File: src/rtl/mode_counter.sv
// mode_counter: loadable up/down counter with programmable upper limit, prescaler and three
// count modes (wrap, saturate, one-shot). A step taken while sitting on the boundary is a
// "boundary event": it pulses tc_o for the following cycle and sets the sticky ovf_o flag.
//
// Ports:
//   clk_i       rising-edge clock
//   rst_n       asynchronous active-low reset
//   enable_i    counting enable, gates the prescaler and steps
//   load_i      synchronous load of data_i (works regardless of enable_i)
//   data_i      load value
//   up_i        1 = count up, 0 = count down
//   mode_i      00 wrap, 01 saturate, 10 one-shot, 11 wrap
//   limit_i     upper boundary value
//   prescale_i  a step is issued every prescale_i+1 enabled cycles
//   clr_ovf_i   clear sticky ovf_o (a simultaneous set wins)
//   count_o     current count
//   tc_o        one-cycle terminal-count pulse
//   ovf_o       sticky boundary-event flag
//   busy_o      one-shot run in progress
module mode_counter #(
    parameter int unsigned WIDTH      = 8,
    parameter int unsigned PRESCALE_W = 4
) (
    input  logic                  clk_i,
    input  logic                  rst_n,
    input  logic                  enable_i,
    input  logic                  load_i,
    input  logic [WIDTH-1:0]      data_i,
    input  logic                  up_i,
    input  logic [1:0]            mode_i,
    input  logic [WIDTH-1:0]      limit_i,
    input  logic [PRESCALE_W-1:0] prescale_i,
    input  logic                  clr_ovf_i,
    output logic [WIDTH-1:0]      count_o,
    output logic                  tc_o,
    output logic                  ovf_o,
    output logic                  busy_o
);

    localparam logic [1:0] ModeSat     = 2'b01;
    localparam logic [1:0] ModeOneShot = 2'b10;

    typedef enum logic [1:0] {
        StIdle = 2'b00,
        StRun  = 2'b01,
        StDone = 2'b10
    } state_e;

    state_e                state_q, state_d;
    logic [WIDTH-1:0]      count_q, count_d;
    logic [PRESCALE_W-1:0] p_q, p_d;
    logic                  tc_q, tc_d;
    logic                  ovf_q, ovf_d;

    logic                  step;
    logic                  at_bound;
    logic                  evt;
    logic [WIDTH-1:0]      count_step;

    always_comb begin
        step       = enable_i && (p_q == prescale_i);
        // Up boundary uses >= so a loaded value above the limit is caught on the next step.
        at_bound   = up_i ? (count_q >= limit_i) : (count_q == '0);
        count_step = up_i ? count_q + WIDTH'(1) : count_q - WIDTH'(1);
    end

    always_comb begin
        count_d = count_q;
        p_d     = p_q;
        state_d = state_q;
        evt     = 1'b0;

        // Leaving one-shot mode abandons any run.
        if (mode_i != ModeOneShot) begin
            state_d = StIdle;
        end

        if (load_i) begin
            count_d = data_i;
            p_d     = '0;
            state_d = (mode_i == ModeOneShot) ? StRun : StIdle;
        end else begin
            if (enable_i) begin
                p_d = step ? '0 : p_q + PRESCALE_W'(1);
            end
            if (step) begin
                case (mode_i)
                    ModeSat: begin
                        if (at_bound) begin
                            evt = 1'b1;
                        end else begin
                            count_d = count_step;
                        end
                    end
                    ModeOneShot: begin
                        // Steps outside a run are ignored entirely, including boundary events.
                        if (state_q == StRun) begin
                            if (at_bound) begin
                                evt     = 1'b1;
                                state_d = StDone;
                            end else begin
                                count_d = count_step;
                            end
                        end
                    end
                    default: begin
                        if (at_bound) begin
                            evt     = 1'b1;
                            count_d = up_i ? '0 : limit_i;
                        end else begin
                            count_d = count_step;
                        end
                    end
                endcase
            end
        end

        tc_d  = evt;
        ovf_d = evt | (ovf_q & ~clr_ovf_i);
    end

    always_ff @(posedge clk_i or negedge rst_n) begin
        if (!rst_n) begin
            state_q <= StIdle;
            count_q <= '0;
            p_q     <= '0;
            tc_q    <= 1'b0;
            ovf_q   <= 1'b0;
        end else begin
            state_q <= state_d;
            count_q <= count_d;
            p_q     <= p_d;
            tc_q    <= tc_d;
            ovf_q   <= ovf_d;
        end
    end

    assign count_o = count_q;
    assign tc_o    = tc_q;
    assign ovf_o   = ovf_q;
    assign busy_o  = (state_q == StRun);

endmodule

File: config.mk
export PLATFORM = ihp-sg13g2
export DESIGN_NAME = mode_counter
export DESIGN_NICKNAME = d
export VERILOG_FILES = /design/src/rtl/mode_counter.sv
export SDC_FILE = /design/constraint.sdc
export NUM_CORES = 1
export LEC_CHECK = 0
export BUFFER_PORTS_ARGS = -buffer_cell sg13g2_buf_2
export CAP_MARGIN = 20
export CORE_MARGIN = 20
export CORE_UTILIZATION = 50
export DETAILED_ROUTE_END_ITERATION = 6
export PLACE_DENSITY = 0.78
export SLEW_MARGIN = 30
export SYNTH_ARGS = -nofsm -noshare
export SYNTH_HDL_FRONTEND = slang
export SYNTH_SLANG_ARGS = --single-unit
File: constraint.sdc
create_clock -name clk_i -period 3 [get_ports clk_i]
set_input_delay 0.15 -clock clk_i [delete_from_list [all_inputs] [get_ports clk_i]]
set_output_delay 0.15 -clock clk_i [all_outputs]
set_load 0.01 [all_outputs]
==> out/metrics.csv, run 1 <==
stage;metric;value;unit
outcome;outcome;complete, no violations;
yosys;commonest cells in the netlist;nor2_1 (17), o21ai_1 (17), dfrbpq_1 (16);
timing;Tmin final;1.60;ns
yosys;post-synthesis compound-gate area fraction;0.202;
detailed_routing;initial DRC count;142;
grt;pin count of the biggest net entering global routing;9;
clock_network;CTS tree;done;
yosys;register area share after synthesis;0.315;
floorplanning;DIE HEIGHT;111;um
yosys;largest family of logic cells by synthesized area;simple AND/OR/NAND/NOR gates;
detailed_routing;Pre-antenna DRT Iters;4;
timing;Fmax;0.626;GHz
detailed_routing;ANT nets after route;0;
clock_network;post-CTS sizing;0;
detailed_routing;residual DRC count;0;
clock_network;CTS H-tree depth;2;
yosys;Top FF cell, synth;dfrbpq_1;
detailed_routing;Vias;1517;
yosys;mean post-synth cell area;13.2;um2
clock_network;root buf cell;buf_4;
grt;GRT overflow;0;
clock_network;Setup Fix Bufs, Post-CTS;0;
timing;Relative slew margins;0.857;
grt;initial antenna violation count;0;
layout;Layout Nets;265;
layout;post-layout util;0.643;
yosys;multiplexer share of the synthesized area;0.00801;
timing;final setup fails;0;
timing;unrepaired setup endpoints after global routing;false;
timing;setup TNS;0;ns
yosys;Mapped Area;0.00249;mm2
grt;gr usage total;0.0686;
worst_setup_path;CP most frequent cell;a221oi_1;
detailed_routing;Post-Route WL;5.90;mm
grt;first-pass GRT wire length;9.55;mm
yosys;post-synth top area cell;dfrbpq_1;
worst_setup_path;critical path cell sequence;inv_2 -> a221oi_1 -> a221oi_1 -> or4_2 -> and2_2 -> buf_1 -> a221oi_1 -> o21ai_1;
pwr;Lkg Pwr;112;nW
job;Max Cap Viol;0;
place;post-DP HPWL;4.64;mm
timing;Final WS setup;1.40;ns
clock_network;# hold bufs at CTS;0;
worst_setup_path;Critical Setup Path Class;flip-flop to flip-flop;
worst_setup_path;max incr delay on CP;0.28;ns
pwr;Max rail drop VDD;3.01;mV
place;GP Congestion;0.512;
timing;max-fanout violation count;0;
clock_network;CTS Buf Count;5;
detailed_routing;WL/cell;25.1;um
layout;fillers;256;
yosys;syn nets;217;
layout;n_diodes;0;
place;Place WS;1.44;ns
floorplanning;die width;111;um
worst_setup_path;worst path required time;3.06;ns
floorplanning;initial core utilization;0.553;
pwr;Design Power;0.710;mW
layout;Area Growth Syn to Fin;16.2;%
floorplanning;core area;0.00450;mm2
worst_setup_path;critical path's slowest cell;or4_2;
yosys;Syn Inst Count;189;
timing;Worst Skew;0.00575;ns
yosys;top post-synthesis cells by area;dfrbpq_1 (31%), o21ai_1 (6.2%), a21oi_1 (5.1%);
layout;share of cells above drive strength 1;0.217;
clock_network;Clock Latency Late Sink;0.18;ns
clock_network;clock edge transition at the registers on the reported setup and hold paths;0.04;ns
timing;fin crit share;0.532;
floorplanning;Well-Tap Cells;0;
yosys;synth unique cells;34;
timing;max-slew violation count;0;
floorplanning;die area;0.0122;mm2
worst_hold_path;Worst Hold Class;primary input to asynchronous set/reset pin;
floorplanning;num rows;17;
detailed_routing;vias per inst;6.46;
yosys;Synth top area share;0.315;
yosys;Synth warnings;1;
worst_setup_path;CP Launch Type;flip-flop;
yosys;post-synthesis xor/xnor area fraction;0.0583;
yosys;Simple-Gate Fraction of Synth Area;0.343;
pwr;PwrDens;245;mW/mm2
clock_network;clk buf depth;2;
worst_setup_path;Worst EP arrival;1.66;ns
clock_network;clk sinks;16;
timing;Hold Fails Final Rpt;0;
timing;Tightest Pin Transition;0.359;ns
yosys;register bit total from synthesis;16;
worst_setup_path;critical path peak fanout;7;
worst_setup_path;CP Capture Type;flip-flop;
grt;number of global-route vias before repair;1540;
timing;final hold slack;0.145;ns
floorplanning;I/O pins;39;
place;# port buffers;38;
==> stage by stage <==
stage          instance area, um2  cells
3_3_place_gp                 2820    230
4_1_cts                      2890    235
2_1_floorplan                2490    189
3_5_place_dp                 2820    230
5_1_grt                      2890    235
6_report                     2890    235
==> state kept, by name, summed over array words and instances (netlist names) <==
name and count:
state_q 2, ovf_o 1, p_q 4, count_o 8, tc_o 1
==> cells by family (layout without fill, tap and decap cells) <==
logic type             count (synthesis)  count (layout)
flip-flops                            16              16
buffers and inverters                 24              70
AND/OR/NAND/NOR                       89              89
XOR/XNOR                              10              10
multiplexers                           1               1
AO/OA/AOI/OAI                         49              49
==> where the power goes <==
part,internal [mW],switching (mW)
clock,0.0610,0.0508
combinational,0.105,0.118
sequential,0.334,0.0413
==> path summary, 6_finish.rpt <==
path | from | endpoint | slack (ns) | cells after the start
setup / recovery | count_o[2]$_DFFE_PN0P_ | count_o[3]$_DFFE_PN0P_ | 1.40 | 8
hold / removal | rst_n | count_o[7]$_DFFE_PN0P_ | 0.14 | 1
setup reg to reg | count_o[2]$_DFFE_PN0P_ | count_o[3]$_DFFE_PN0P_ | 1.40 | 8
hold reg to reg | ovf_o$_DFF_PN0_ | ovf_o$_DFF_PN0_ | 0.29 | 2
max in group asynchronous | rst_n | tc_o$_DFF_PN0_ | 2.54 | 2
min in group clk_i | clr_ovf_i | ovf_o$_DFF_PN0_ | 0.16 | 3
==> final cells by class <==
type	instances	area (um2)	share of cell area
Clock buffer	5	72.6	0.0251
Inverter	16	88.9	0.0307
Multi-Input combinational cell	149	1520	0.527
Sequential cell	16	784	0.271
Timing Repair Buffer	49	425	0.147
==> layer usage <==
layer | wire (um) | part of all wire | global-route usage | up-vias
Metal1 | - | - | - | 775
Metal2 | 2870 | 0.49 | 0.164 | 678
Metal3 | 2730 | 0.46 | 0.116 | 59
Metal4 | 260 | 0.044 | 0 | 5
Metal5 | 39 | 0.0066 | 0 | -
==> layout by cell type (no fill, tap or decap) <==
cell type	Yosys	routed
nor3_2	1	1
inv_2	1	1
and4_2	1	1
a21oi_2	1	1
buf_4	0	5
or4_2	1	1
buf_2	2	38
nand3_1	2	2
or3_1	2	2
xor2_1	5	5
a221oi_1	6	6
or4_1	1	1
and4_1	1	1
inv_1	15	15
and2_1	9	9
nor2_1	17	17
and2_2	1	1
buf_1	4	11
nand2b_1	9	9
nor4_2	1	1
a22oi_1	10	10
a21oi_1	14	14
dfrbpq_1	16	16
a21o_1	1	1
nand2_1	11	11
nand4_1	7	7
nor2b_1	8	8
nor3_1	8	8
mux2_2	1	1
xnor2_1	5	5
o21ai_1	17	17
nor4_1	1	1
and3_1	7	7
nand3b_1	1	1
==> critical path, delay by kind of cell (launching register included) <==
| family | cells | cell delay, ns |
|---|---|---|
| compound gates | 4 | 0.58 |
| buf+inv | 2 | 0.22 |
| flops | 1 | 0.26 |
| simple gates | 2 | 0.41 |
(Power assumes the default switching activity.)
==> run 2, diff against run 1 <==
==> constraint.sdc (replaced) <==
create_clock -name clk_i -period 1.6 [get_ports clk_i]
set_input_delay 0.08 -clock clk_i [delete_from_list [all_inputs] [get_ports clk_i]]
set_output_delay 0.08 -clock clk_i [all_outputs]
set_load 0.01 [all_outputs]
==> out/metrics.csv, run 2 (synthesized netlist as in run 1, its figures left out) <==
stage;metric;value;unit
outcome;outcome;complete, no violations;
grt;GRT overflow;0;
clock_network;# hold bufs at CTS;0;
worst_setup_path;worst path required time;1.67;ns
detailed_routing;Post-Route WL;5.75;mm
timing;Tmin final;1.49;ns
layout;Finished Cell Area;0.00292;mm2
clock_network;clk sinks;16;
timing;unrepaired setup endpoints after global routing;false;
clock_network;clock edge transition at the registers on the reported setup and hold paths;0.04;ns
worst_setup_path;Worst EP arrival;1.55;ns
timing;Hold Fails Final Rpt;0;
floorplanning;num rows;17;
detailed_routing;residual DRC count;0;
timing;Worst Skew;0.00550;ns
clock_network;clk buf depth;2;
layout;fin cells;238;
layout;max reg flops;8;
worst_hold_path;Worst Hold Class;primary input to asynchronous set/reset pin;
detailed_routing;ANT nets after route;0;
timing;Fmax;0.673;GHz
detailed_routing;Pre-antenna DRT Iters;4;
layout;n_diodes;0;
floorplanning;die area;0.0122;mm2
grt;pin count of the biggest net entering global routing;9;
detailed_routing;Vias;1485;
clock_network;CTS H-tree depth;2;
place;GP Congestion;0.517;
grt;initial antenna violation count;0;
floorplanning;die width;111;um
grt;first-pass GRT wire length;9.30;mm
layout;post-layout util;0.648;
layout;most frequent cells in the layout;buf_2 (38), o21ai_1 (17), nor2_1 (17);
timing;Tightest Pin Transition;0.262;ns
timing;fin crit share;0.929;
timing;Relative slew margins;0.895;
pwr;Design Power;1.32;mW
clock_network;CTS tree;done;
floorplanning;DIE HEIGHT;111;um
layout;Layout Nets;268;
layout;Area Growth Syn to Fin;17.1;%
detailed_routing;vias per inst;6.24;
timing;final setup fails;0;
layout;commonest non-fill, non-tap cell in the layout;buf_2;
worst_setup_path;CP Capture Type;flip-flop;
grt;number of global-route vias before repair;1522;
grt;gr usage total;0.0678;
detailed_routing;WL/cell;24.2;um
timing;max-slew violation count;0;
floorplanning;Well-Tap Cells;0;
floorplanning;I/O pins;39;
place;Place WS;0.126;ns
detailed_routing;initial DRC count;87;
job;Max Cap Viol;0;
layout;share of cells above drive strength 1;0.218;
clock_network;Clock Latency Late Sink;0.19;ns
floorplanning;initial core utilization;0.553;
pwr;PwrDens;454;mW/mm2
place;post-DP HPWL;4.68;mm
pwr;Max rail drop VDD;3.00;mV
worst_setup_path;critical path peak fanout;8;
worst_setup_path;CP Launch Type;flip-flop;
clock_network;CTS Buf Count;5;
timing;max-fanout violation count;0;
timing;final hold slack;0.0785;ns
clock_network;root buf cell;buf_4;
place;Post-Place Cells;233;
floorplanning;core area;0.00450;mm2
timing;setup TNS;0;ns
place;# port buffers;38;
place;Placed Instance Area;0.00284;mm2
worst_setup_path;Critical Setup Path Class;flip-flop to flip-flop;
pwr;Lkg Pwr;111;nW
timing;Final WS setup;0.114;ns
-- run 2: cell count changes in the layout (fill, tap and decap cells not counted), sizes merged --
cell / change
buf: +3
-- run 2: routing by layer --
layer | vias up | part of all wire | global-route usage | wire length [um]
Metal1 | 780 | - | - | -
Metal2 | 655 | 0.50 | 0.164 | 2880
Metal3 | 50 | 0.46 | 0.112 | 2640
Metal4 | 0 | 0.041 | 0.00157 | 234
Metal5 | - | 0 | 0 | 0
-- run 2: power breakdown --
part | internal (mW) | total [mW] | switching [mW]
clock | 0.114 | 0.207 | 0.0928
sequential | 0.628 | 0.704 | 0.0756
combinational | 0.198 | 0.413 | 0.214
total | 0.941 | 1.32 | 0.383
-- run 2: area by class of cell --
cell class / count / area (um2)
inverter: 16 / 88.9
multi-input combinational: 149 / 1520
fill: 257 / 1590
sequential: 16 / 786
clock buffer: 5 / 72.6
timing repair buffer: 52 / 446
-- run 2: path summary, 6_finish.rpt --
kind	slack [ns]	depth (start not counted)	end	from
setup / recovery	0.11	9	count_o[2]$_DFFE_PN0P_	count_o[0]$_DFFE_PN0P_
hold / removal	0.08	1	count_o[7]$_DFFE_PN0P_	rst_n
setup reg to reg	0.11	9	count_o[2]$_DFFE_PN0P_	count_o[0]$_DFFE_PN0P_
hold reg to reg	0.30	2	ovf_o$_DFF_PN0_	ovf_o$_DFF_PN0_
max in group asynchronous	1.22	2	tc_o$_DFF_PN0_	rst_n
min in group clk_i	0.09	3	ovf_o$_DFF_PN0_	clr_ovf_i
-- run 2: critical path, cell delays in order (launching register included) --
cell and delay, ns:
dfrbpq_1 0.24, nor2b_1 0.08, o21ai_1 0.08, a221oi_1 0.22
or4_1 0.16, nand4_1 0.12, buf_1 0.17, buf_1 0.14
a22oi_1 0.09, o21ai_1 0.06
-- run 2: what timing repair did --
| action | CTS | global route |
|---|---|---|
| gates resized for setup | 0 | 1 |
| setup buffers | 0 | 0 |
| endpoints found under the setup margin | 0 | 4 |
